$ cat config.mk
export PLATFORM = asap7
export DESIGN_NAME = if_id_fetch_stage
export DESIGN_NICKNAME = d
export VERILOG_FILES = /design/src/rtl/if_id_fetch_stage.sv
export SDC_FILE = /design/constraint.sdc
export NUM_CORES = 1
export LEC_CHECK = 0
export BUFFER_PORTS_ARGS = -buffer_cell BUFx2_ASAP7_75t_R
export CORE_ASPECT_RATIO = 1.25
export CORE_MARGIN = 0.5
export CORE_UTILIZATION = 55
export CORNER = TC
export CTS_CLUSTER_SIZE = 8
export DETAILED_ROUTE_END_ITERATION = 8
export PLACE_DENSITY_LB_ADDON = 0.1
export SYNTH_ARGS = -nofsm -noshare
export SYNTH_HDL_FRONTEND = slang
export SYNTH_SLANG_ARGS = --single-unit
export TNS_END_PERCENT = 30
$ cat constraint.sdc
# times in ps, capacitances in fF
create_clock -name clk_i -period 360 [get_ports clk_i]
set_input_delay 72 -clock clk_i [delete_from_list [all_inputs] [get_ports clk_i]]
set_output_delay 72 -clock clk_i [all_outputs]
set_load 0.5 [all_outputs]
$ cat src/rtl/if_id_fetch_stage.sv
// ----------------------------------------------------------------------------
// if_id_fetch_stage
// Instruction-fetch stage and IF/ID pipeline register. This block owns the PC,
// runs a req/ready handshake to the instruction cache, and hands the fetched
// instruction and its PC to decode. It handles load-use stalls, data-cache
// stalls and branch flush/redirect, including a redirect that arrives while a
// fetch is still outstanding.
//
// Ports:
//   clk_i, rst_i          clock, synchronous active-high reset
//   stall_i               load-use hold from the hazard unit
//   mem_stall_i           data-cache miss; freezes IF/ID and masks flush_i
//   flush_i               branch taken in ID; branch_target_i is the new PC
//   imem_req_o/addr_o     fetch request and address (addr == pc_q)
//   imem_ready_i/data_i   fetch completion; data valid in the ready cycle
//   id_instr_o/pc_o/valid_o  IF/ID register contents
//
// Optional feature (macro IF_PERF_CNT_EN):
//   flush_cnt_o           accepted flushes (flush_i & ~mem_stall_i)
//   fetch_wait_cnt_o      cycles with imem_req_o=1 and imem_ready_i=0
//
// state | meaning
// FETCH | request outstanding on pc_q, IF/ID updated on ready
// HOLD  | fetched word parked in skid buffer while decode is stalled
// DRAIN | redirect pending; waiting for the stale fetch to finish
// ----------------------------------------------------------------------------
module if_id_fetch_stage #(
    parameter logic [31:0] RESET_PC  = 32'h0000_0000,
    parameter logic [31:0] NOP_INSTR = 32'h0000_0013
) (
    input  logic        clk_i,
    input  logic        rst_i,
    input  logic        stall_i,
    input  logic        mem_stall_i,
    input  logic        flush_i,
    input  logic [31:0] branch_target_i,
    output logic        imem_req_o,
    output logic [31:0] imem_addr_o,
    input  logic        imem_ready_i,
    input  logic [31:0] imem_data_i,
    output logic [31:0] id_instr_o,
    output logic [31:0] id_pc_o,
    output logic        id_valid_o
`ifdef IF_PERF_CNT_EN
    ,
    output logic [31:0] flush_cnt_o,
    output logic [31:0] fetch_wait_cnt_o
`endif
);

    typedef enum logic [1:0] {
        FETCH = 2'd0,
        HOLD  = 2'd1,
        DRAIN = 2'd2
    } state_t;

    state_t      state_q, state_d;
    logic [31:0] pc_q, pc_d;
    logic [31:0] tgt_q, tgt_d;
    logic [31:0] skid_instr_q, skid_instr_d;
    logic [31:0] skid_pc_q, skid_pc_d;
    logic [31:0] id_instr_q, id_instr_d;
    logic [31:0] id_pc_q, id_pc_d;
    logic        id_valid_q, id_valid_d;

    logic adv;
    logic flush_eff;
    logic bubble;

    // A data-cache stall outranks flush; the pipeline keeps flush_i high
    // until it can be taken.
    assign adv       = ~stall_i & ~mem_stall_i;
    assign flush_eff = flush_i & ~mem_stall_i;

    assign imem_req_o  = (state_q != HOLD);
    assign imem_addr_o = pc_q;
    assign id_instr_o  = id_instr_q;
    assign id_pc_o     = id_pc_q;
    assign id_valid_o  = id_valid_q;

    always_comb begin
        state_d      = state_q;
        pc_d         = pc_q;
        tgt_d        = tgt_q;
        skid_instr_d = skid_instr_q;
        skid_pc_d    = skid_pc_q;
        id_instr_d   = id_instr_q;
        id_pc_d      = id_pc_q;
        id_valid_d   = id_valid_q;
        bubble       = 1'b0;

        case (state_q)
            FETCH: begin
                if (imem_ready_i) begin
                    if (flush_eff) begin
                        pc_d   = branch_target_i;
                        bubble = 1'b1;
                    end else if (adv) begin
                        id_instr_d = imem_data_i;
                        id_pc_d    = pc_q;
                        id_valid_d = 1'b1;
                        pc_d       = pc_q + 32'd4;
                    end else begin
                        skid_instr_d = imem_data_i;
                        skid_pc_d    = pc_q;
                        pc_d         = pc_q + 32'd4;
                        state_d      = HOLD;
                    end
                end else if (flush_eff) begin
                    tgt_d   = branch_target_i;
                    bubble  = 1'b1;
                    state_d = DRAIN;
                end else if (adv) begin
                    bubble = 1'b1;
                end
            end
            HOLD: begin
                // pc_q already points past the parked word, so a flush simply
                // replaces it.
                if (flush_eff) begin
                    pc_d    = branch_target_i;
                    bubble  = 1'b1;
                    state_d = FETCH;
                end else if (adv) begin
                    id_instr_d = skid_instr_q;
                    id_pc_d    = skid_pc_q;
                    id_valid_d = 1'b1;
                    state_d    = FETCH;
                end
            end
            DRAIN: begin
                // The request stays on the stale address until the cache
                // answers; a newer flush supersedes the pending target.
                if (flush_eff) begin
                    tgt_d = branch_target_i;
                end
                if (imem_ready_i) begin
                    pc_d    = flush_eff ? branch_target_i : tgt_q;
                    state_d = FETCH;
                end
                bubble = adv | flush_eff;
            end
            default: begin
                state_d = FETCH;
            end
        endcase

        if (bubble) begin
            id_instr_d = NOP_INSTR;
            id_pc_d    = 32'd0;
            id_valid_d = 1'b0;
        end
    end

    always_ff @(posedge clk_i) begin
        if (rst_i) begin
            state_q      <= FETCH;
            pc_q         <= RESET_PC;
            tgt_q        <= 32'd0;
            skid_instr_q <= 32'd0;
            skid_pc_q    <= 32'd0;
            id_instr_q   <= NOP_INSTR;
            id_pc_q      <= 32'd0;
            id_valid_q   <= 1'b0;
        end else begin
            state_q      <= state_d;
            pc_q         <= pc_d;
            tgt_q        <= tgt_d;
            skid_instr_q <= skid_instr_d;
            skid_pc_q    <= skid_pc_d;
            id_instr_q   <= id_instr_d;
            id_pc_q      <= id_pc_d;
            id_valid_q   <= id_valid_d;
        end
    end

`ifdef IF_PERF_CNT_EN
    always_ff @(posedge clk_i) begin
        if (rst_i) begin
            flush_cnt_o      <= 32'd0;
            fetch_wait_cnt_o <= 32'd0;
        end else begin
            if (flush_eff) begin
                flush_cnt_o <= flush_cnt_o + 32'd1;
            end
            if (imem_req_o && !imem_ready_i) begin
                fetch_wait_cnt_o <= fetch_wait_cnt_o + 32'd1;
            end
        end
    end
`endif

endmodule
Yosys cells after proc, flatten, opt, wreduce, memory -nomap -nowiden
Cells that the tools add are included.
{"block": "word_totals", "register_bits": 195, "out_inout_bits": 98}
{"block": "op_classes", "addsub": 1, "eq_ne": 15, "muxes": 37, "n_bitwise": 7, "n_reduce_logical": 11}
{"cell": "two-way mux 32 bit", "count": 16}
{"cell": "case mux 32 bit (2 select lines)", "count": 3}
{"cell": "case mux 32 bit (3 select lines)", "count": 1}
{"cell": "adder 32 x 3 -> 32 bit, second input constant", "count": 1}
{"cell": "!= test 2 bit, second input constant", "count": 8}
{"cell": "two-way mux 2 bit", "count": 7}
{"cell": "!= test 3 bit, second input constant", "count": 4}
{"cell": "AND reduction 4 bit", "count": 2}
{"cell": "two-way mux 1 bit", "count": 7}
{"cell": "case mux 2 bit (3 select lines)", "count": 1}
{"cell": "AND reduction 6 bit", "count": 1}
{"cell": "AND reduction 5 bit", "count": 1}
{"cell": "inverter 1 bit", "count": 4}
{"cell": "AND reduction 2 bit", "count": 2}
{"cell": "nonzero test 2 bit", "count": 2}
{"cell": "case mux 1 bit (3 select lines)", "count": 1}
{"cell": "nonzero test 3 bit", "count": 1}
{"cell": "bitwise AND 1 bit", "count": 2}
{"cell": "equality test 2 x 1 -> 1 bit, second input constant", "count": 1}
{"cell": "equality test 2 bit, second input constant", "count": 1}
{"cell": "logical NOT 2 bit", "count": 1}
{"cell": "!= test 2 x 1 -> 1 bit, second input constant", "count": 1}
{"cell": "case mux 1 bit (2 select lines)", "count": 1}
{"cell": "OR reduction 2 bit", "count": 1}
{"cell": "bitwise OR 1 bit", "count": 1}

Longest topological paths before layout
Gate-level depths: netlist of the first run.
{"block": "depth", "depth_word": 7, "mapped_depth": 9, "depth_no_buf": 6}

Worst setup path after synthesis of the first run
Ideal clock, no wire load.
{"block": "synth_path", "path_type": "register to register", "startpoint": "reg pc_q[5], in the netlist imem_addr_o[5]", "endpoint": "reg pc_q[26], in the netlist imem_addr_o[26]", "setup_time_ps": 6.8, "arrival_time_ps": 284.7, "required_time_ps": 353.2, "setup_slack_ps": 68.5, "stages_incl_launch_ff": 7, "path_buffers": 1, "period_less_slack_ps": 291.5, "path_cell_list": "DFFHQNx1 OR5x1 OR3x1 BUFx3 OR4x1 OA211x2 OA211x2"}
{"block": "synth_between", "elab_chain_cells": 4}
{"item": "from (decl)", "line": "58", "rtl": "logic [31:0] pc_q, pc_d;"}
{"item": "from (signal assigned)", "line": "167", "rtl": "pc_q <= pc_d;"}
{"item": "adder 32 x 3 -> 32 bit", "line": "102, 106"}
{"item": "two-way mux 32 bit", "line": "95", "rtl": "if (flush_eff) begin"}
{"item": "two-way mux 32 bit", "line": "94", "rtl": "if (imem_ready_i) begin"}
{"item": "case mux 32 bit (3 select lines)", "line": "92", "rtl": "case (state_q)"}
No other way between the ends. The select of a mux whose other input is x is not followed.
A chain may end at the register's enable or synchronous reset.

Final worst setup path of the first run
{"block": "layout_path", "startpoint": "reg state_q[1]", "endpoint": "out imem_req_o"}
{"block": "layout_between", "elab_chain_cells": 1}
{"item": "from (decl)", "line": "57", "rtl": "state_t state_q, state_d;"}
{"item": "from (signal assigned)", "line": "166", "rtl": "state_q <= state_d;"}
{"item": "!= test 2 x 1 -> 1 bit", "line": "75", "rtl": "assign imem_req_o = (state_q != HOLD);"}
{"item": "to (decl)", "line": "37", "rtl": "output logic imem_req_o,"}
No other way between the ends.

==> results of run 1 <==
==> registers in the layout, summed over array words and instances, names as in the netlist <==
name / count
skid_instr_q: 32
id_instr_o: 32
imem_addr_o: 32
tgt_q: 32
id_pc_o: 32
skid_pc_q: 32
state_q: 2
id_valid_o: 1
==> logic make-up (layout without fill, tap and decap cells) <==
kind of cell    after synthesis  count (layout)  share of synthesized area (%)
compound gates              411             411                           34.3
simple gates                297             297                           17.8
buf+inv                     244             377                           9.50
flops                       195             195                           37.9
xor+xnor                      4               4                          0.438
==> through the flow <==
step | std cells | worst slack (ps) | hold WS, ps | cell area, um^2 | utilization (%)
floorplan | 1151 | 68.5 | 52.2 | 150 | -
global placement | 1386 | 7.31 | 53.7 | 163 | 60.3
detailed placement | 1386 | 6.13 | 54.7 | 163 | 60.3
CTS | 1418 | 3.26 | 14.1 | 170 | 63.1
global route | 1420 | 3.92 | 10.4 | 170 | 63.1
finish | 1420 | 14.2 | 16.1 | 170 | 63.1
==> worst reg2reg max path: cells and delay by family (launching register included) <==
| kind | cells | stage delay, ps |
|---|---|---|
| flip-flops | 1 | 86 |
| AO/OA/AOI/OAI | 2 | 70 |
| AND/OR/NAND/NOR | 3 | 157 |
==> cell usage after synthesis, drive strengths merged <==
library cell | instances | area [um^2]
OA211 | 184 | 21.5
AO33 | 1 | 0.146
DFFHQN | 195 | 56.9
OA31 | 7 | 1.53
NAND3 | 1 | 0.160
AND5 | 1 | 0.117
AO21 | 63 | 5.51
AND2 | 10 | 0.875
OA21 | 24 | 2.45
AOI21 | 1 | 0.117
AOI22 | 2 | 0.292
NAND2 | 158 | 13.8
XNOR2 | 3 | 0.496
OR4 | 25 | 2.55
NOR2 | 12 | 1.05
OAI21 | 19 | 2.22
AO32 | 21 | 2.45
OR2 | 9 | 0.787
INV | 128 | 5.64
BUF | 116 | 8.60
OR3 | 31 | 2.71
AND4 | 3 | 0.306
OR5 | 4 | 0.467
AOI211 | 64 | 11.2
AO221 | 17 | 2.48
NOR3 | 1 | 0.160
AOI221 | 8 | 1.63
XOR2 | 1 | 0.160
AND3 | 42 | 3.67
==> cell type report <==
class / count / area (um^2) / area share [%]
Multi-Input combinational cell: 712 / 78.8 / 46.3
Sequential cell: 195 / 56.9 / 33.4
Timing Repair Buffer: 217 / 17.4 / 10.2
Clock buffer: 26 / 6.47 / 3.80
Inverter: 128 / 5.70 / 3.35
Tap cell: 136 / 3.97 / 2.33
Clock inverter: 6 / 1.06 / 0.625
==> routing by layer <==
layer | vias to the layer above | GRT usage (%) | wire length (um)
M7 | - | 0 | 0
M6 | 0 | 0 | 0
M5 | 0 | 3.24 | 92
M4 | 117 | 2.72 | 267
M3 | 662 | 25.1 | 1630
M2 | 6224 | 32.0 | 1340
M1 | 4369 | - | -
==> what timing repair did <==
item,in CTS,in global routing
resized for setup,1,1
setup endpoints to repair,1,1
endpoints found under the hold margin,0,0
pin swaps,0,0
setup buffers,0,2
==> final timing paths <==
path	slack [ps]	start	endpoint	cells after the start
worst min register to register	55	id_valid_o$_SDFFE_PP0P_	id_valid_o$_SDFFE_PP0P_	1
worst min-delay path	16	branch_target_i[0]	tgt_q[0]$_SDFFE_PP0P_	2
worst max-delay path	14	state_q[1]$_SDFFE_PP0P_	imem_req_o	3
worst max register to register	39	imem_addr_o[9]$_SDFFE_PP0P_	imem_addr_o[26]$_SDFFE_PP0P_	5
==> where the power goes <==
group	leakage (uW)	switching (uW)	internal [uW]
clock network	0.0108	255	396
registers	0.0436	36.6	701
logic	0.0928	154	148
==> impl_results.rst, run 1 <==
.. list-table::
   :header-rows: 1

   * - Metric
     - Value
   * - Y dimension of the die
     - 19.5 um
   * - H-tree depth
     - 4
   * - Final hold violations
     - 0
   * - Maximum clock skew at final layout
     - a little under 7 ps
   * - # nets final
     - about 1300
   * - Routed wire length
     - about 3300 um
   * - Post-CTS Hold Buffers
     - 0
   * - Wire length of the first global-routing pass
     - slightly above 5000 um
   * - Via total after detailed routing
     - around 11000
   * - DR iter-0 viols
     - a little over 300
   * - TritonCTS clock tree
     - done
   * - Share of cells above drive strength 1
     - around two fifths
   * - Critical path cell sequence
     - AND2x2, INVx4, BUFx2
   * - Required @ worst endpoint
     - between 200 and 300 ps
   * - Setup repair after global routing missed its margin
     - no
   * - Transition time of the tightest slew-check pin
     - 243 ps
   * - Sequential area share after synthesis
     - around 38%
   * - WS Path Type
     - register to primary output
   * - Port bufs
     - 167
   * - Total global routing track utilization
     - roughly 13%
   * - Remaining antenna violation count
     - 0
   * - Total power divided by cell area
     - around 9900 mW/mm^2
   * - Deepest clock path buffer count
     - 2
   * - Final critical-path share of the clock period
     - 96.1%
   * - Register clock-pin slew on the reported worst setup and hold paths
     - 21 ps
   * - Filler instances
     - 1459
   * - Outcome
     - finished clean
   * - Element type at the critical path end
     - primary output
   * - Number of setup violations in the final report
     - 0
   * - Summed instance area of the synthesized netlist
     - about 150 um^2
   * - Commonest cells after routing, fill and taps aside
     - DFFHQNx1 (193), OA211x2 (184), BUFx2 (168)
   * - Synthesized netlist net count
     - around 1200
   * - DRC violations left
     - 0
   * - Cell leakage power
     - roughly 0.15 uW
   * - Final count of pins violating max slew
     - 0
   * - Final weighted congestion of routability-driven global placement
     - between 0.5 and 0.6
   * - Avg Inst Size Synth
     - roughly 0.13 um^2
   * - Signed area change from the synthesized netlist to the final layout
     - 13.6%
   * - Vias in the first global route
     - around 10000
   * - ANT cells
     - 0
   * - Class of the tightest hold or removal check
     - primary input to register
   * - Width of the die
     - roughly 16 um
   * - Io pins
     - between 150 and 200
   * - #FFs+latches synth
     - 195
   * - Critical path buffers and inverters
     - 2
   * - Most frequent standard cell in the layout excluding fill and tap cells
     - DFFHQNx1
   * - Post-detailed-route wirelength per cell
     - 2.34 um
   * - Max Freq
     - ~2900 MHz
   * - Overall die area
     - 307 um^2
   * - Maximum number of pins on one net before global-route repair
     - 122
   * - Standard cell with the maximum stage delay on the critical path
     - DFFHQNx2
   * - Detail Placement HPWL
     - ~2300 um
   * - Number of maximum-capacitance violations
     - 0
   * - Total congestion overflow after global routing
     - 0
   * - Syn Inst Count
     - 1151
   * - Top cell family by delay on the critical path
     - flip-flops
   * - Tmin final
     - between 300 and 400 ps
   * - Data arrival at the endpoint of the critical path
     - about 270 ps
   * - Worst supply voltage drop on vdd
     - 3.70 mV
   * - Number of warnings reported in the yosys synthesis log
     - 1
   * - CTS Sinks
     - about 200
   * - CP max stage delay
     - a little over 70 ps
   * - Worst-skew pair later-pin latency
     - around 88 ps
   * - Via-to-Cell Ratio
     - between 8 and 9
   * - Crit start category
     - register
   * - Setup TNS Final
     - 0 ps
   * - Count of distinct cell types in the synthesized netlist
     - 32
   * - Core footprint
     - ~270 um^2
   * - Max_slew headroom
     - approximately 24%
   * - Total CTS buffers
     - 17
   * - Number of iterations in the first detailed-routing pass
     - 4
   * - Row Count
     - 68
   * - Initial standard-cell utilization of the core
     - a little under three fifths
   * - Design Power
     - 1690 uW
   * - Root Buffer
     - BUFx4
   * - Largest fanout of any net on the critical path
     - 34
(Power assumes the default switching activity.)
==> inputs of run 2 (changes only) <==
--- a/config.mk
+++ b/config.mk
@@ -10,9 +10,12 @@
 export CORE_MARGIN = 0.5
 export CORE_UTILIZATION = 55
 export CORNER = TC
+export CTS_BUF_LIST = BUFx8_ASAP7_75t_R
 export CTS_CLUSTER_SIZE = 8
 export DETAILED_ROUTE_END_ITERATION = 8
+export GPL_TIMING_DRIVEN = 0
 export PLACE_DENSITY_LB_ADDON = 0.1
+export SLEW_MARGIN = 20
 export SYNTH_ARGS = -nofsm -noshare
 export SYNTH_HDL_FRONTEND = slang
 export SYNTH_SLANG_ARGS = --single-unit
==> run 2 against run 1 <==
  * Non-clock buffer count rose by 65
  * Global-route usage increased by 1.5 points
  * Register-to-register slack lost 14 ps
  * First-iteration DRC count is 2.3% higher
  * Largest cell class unchanged
  * Power shrank 12%
  * Combinational power grew 3%
  * Routed wire length grew 10%
  * Critical path depth increased by 3
==> impl_results.rst, run 2 (same netlist as run 1, synthesis figures left out) <==
.. list-table::
   :header-rows: 1

   * - Metric
     - Value
   * - Root Buffer
     - BUFx8
   * - Number of stages on the worst hold path
     - 2
   * - Detail Placement HPWL
     - 2800 um
   * - Via-to-Cell Ratio
     - between 7 and 8
   * - Max_slew headroom
     - approximately 69%
   * - Core footprint
     - approximately 270 um^2
   * - Placement Setup Slack
     - between 15 and 20 ps
   * - Number of setup violations in the final report
     - 0
   * - Final core utilization
     - between 60% and 70%
   * - Relative contribution of sequential cells to total power
     - between 40% and 50%
   * - Transition time of the tightest slew-check pin
     - 98.9 ps
   * - Switching power total
     - roughly 430 uW
   * - Y dimension of the die
     - about 19 um
   * - Routed wire length
     - 3660 um
   * - Outcome
     - finished clean
   * - Maximum clock skew at final layout
     - between 4 and 5 ps
   * - ANT cells
     - 0
   * - Setup ws final
     - between 10 and 15 ps
   * - Final weighted congestion of routability-driven global placement
     - around 0.61
   * - Required @ worst endpoint
     - 288 ps
   * - Most frequent standard cell in the layout excluding fill and tap cells
     - BUFx2
   * - Worst supply voltage drop on vdd
     - a little under 3 mV
   * - Row Count
     - a little under 70
   * - Number of iterations in the first detailed-routing pass
     - 4
   * - Grt M2 use
     - a little under a third
   * - Wire length of the first global-routing pass
     - 5580 um
   * - Most heavily used metal layer in global routing
     - M2
   * - Data arrival at the endpoint of the critical path
     - 276 ps
   * - Commonest cells after routing, fill and taps aside
     - BUFx2 (272), DFFHQNx1 (195), OA211x2 (184)
   * - Crit start category
     - register
   * - Worst-skew pair later-pin latency
     - between 60 and 70 ps
   * - Internal Dissipation
     - around 1100 uW
   * - # nets final
     - around 1400
   * - Signed area change from the synthesized netlist to the final layout
     - 13.8%
   * - Overall die area
     - 307 um^2
   * - Post-detailed-route wirelength per cell
     - between 2 and 2.5 um
   * - Filler instances
     - about 1500
   * - Deepest clock path buffer count
     - 2
   * - Switching Share
     - between 20% and 30%
   * - Maximum number of pins on one net before global-route repair
     - 20
   * - Setup repair after global routing missed its margin
     - no
   * - Via total after detailed routing
     - around 12000
   * - Share of cells above drive strength 1
     - 41.1%
   * - TritonCTS clock tree
     - done
   * - Cell leakage power
     - ~0.14 uW
   * - Relative contribution of combinational cells to total power
     - approximately a fifth
   * - Total congestion overflow after global routing
     - 0
   * - Io pins
     - about 170
   * - Total power divided by cell area
     - just under 9000 mW/mm^2
   * - Total CTS buffers
     - 17
   * - Setup repair bufs after CTS
     - 0
   * - Number of maximum-capacitance violations
     - 0
   * - Tmin final
     - 348 ps
   * - Initial standard-cell utilization of the core
     - 55.6%
   * - CTS Sinks
     - 195
   * - Reg2reg path depth
     - 6
   * - Register clock-pin slew on the reported worst setup and hold paths
     - between 20 and 25 ps
   * - Max Freq
     - between 2000 and 3000 MHz
   * - Total global routing track utilization
     - between 10% and 20%
   * - Part of the power in the clock network
     - roughly 29%
   * - Final hold violations
     - 0
   * - H-tree depth
     - 4
   * - Largest fanout of any net on the critical path
     - 19
   * - Width of the die
     - between 15 and 20 um
   * - Element type at the critical path end
     - primary output
   * - Global routing M4 resource utilization
     - 2.69%
   * - Class of the tightest hold or removal check
     - primary input to register
   * - Remaining antenna violation count
     - 0
   * - Final count of pins violating max slew
     - 0
   * - Global Route M3 Usage
     - between 30% and 40%
   * - Final critical-path share of the clock period
     - between 90% and 100%
   * - Vias in the first global route
     - ~11000
   * - DRC violations left
     - 0
   * - Post-CTS Hold Buffers
     - 0
   * - Port bufs
     - 167
   * - WS Path Type
     - register to primary output
   * - Setup TNS Final
     - 0 ps
   * - DR iter-0 viols
     - ~320
## run 2: changes by cell type in the layout (fill, tap and decap cells not counted), moves of 5 or more
cell	change
BUFx3	-27
BUFx2	+104
BUFx10	-18
BUFx24	-6
BUFx6f	-14
INVx3	+5
BUFx8	+20
## run 2: worst paths after layout
path | from | end | slack, ps
setup reg to reg | imem_addr_o[5]$_SDFFE_PP0P_ | imem_addr_o[10]$_SDFFE_PP0P_ | 26
hold reg to reg | id_valid_o$_SDFFE_PP0P_ | id_valid_o$_SDFFE_PP0P_ | 55
hold / removal | branch_target_i[0] | tgt_q[0]$_SDFFE_PP0P_ | 39
setup / recovery | state_q[0]$_SDFFE_PP0P_ | imem_req_o | 12
## run 2: final cells by class
type                            count  area, um^2  share of cell area [%]
Buffer                            115        8.56                    5.02
Clock buffer                       20        3.50                    2.05
Clock inverter                     12       0.977                   0.573
Inverter                          128        5.66                    3.32
Multi-Input combinational cell    712        78.9                    46.2
Sequential cell                   195        56.9                    33.3
Tap cell                          136        3.97                    2.32
Timing Repair Buffer              167        12.2                    7.14
## run 2: what timing repair did
item | in CTS | in global routing
resized for setup | 2 | 2
setup endpoints to repair | 1 | 1
pin swaps | 0 | 0
cloned | 0 | 0
## run 2: power by group through the flow
| stage | clock (uW) | sequential, uW | combinational, uW |
|---|---|---|---|
| floorplan | 0 | 754 | 234 |
| global placement | 0 | 759 | 307 |
| detailed placement | 0 | 759 | 309 |
| CTS | 438 | 736 | 310 |
| global route | 456 | 737 | 325 |
| finish | 437 | 735 | 312 |
## run 2: per-layer routing
metal / part of all wire, % / up-vias / routed length (um)
M1: - / 4498 / -
M2: 35 / 6373 / 1280
M3: 52 / 804 / 1890
M4: 9.3 / 147 / 341
M5: 4.0 / 0 / 146
M6: 0 / 0 / 0
M7: 0 / - / 0
## run 2: critical path, stage by stage, from the launching register on
cell and delay (ps):
DFFHQNx1 49, BUFx2 31, INVx3 23, AND2x4 29, INVx1 12, BUFx5 35
BUFx2 26
## run 2: metrics by stage
stage,cells,total power (uW),cell area (um^2),hold slack [ps]
after floorplan,1151,988,150,52.2
after CTS,1485,1480,171,36.4
after global routing,1485,1520,171,34.0
after global placement,1454,1070,166,53.9
final,1485,1480,171,38.7
after detailed placement,1454,1070,166,55.1
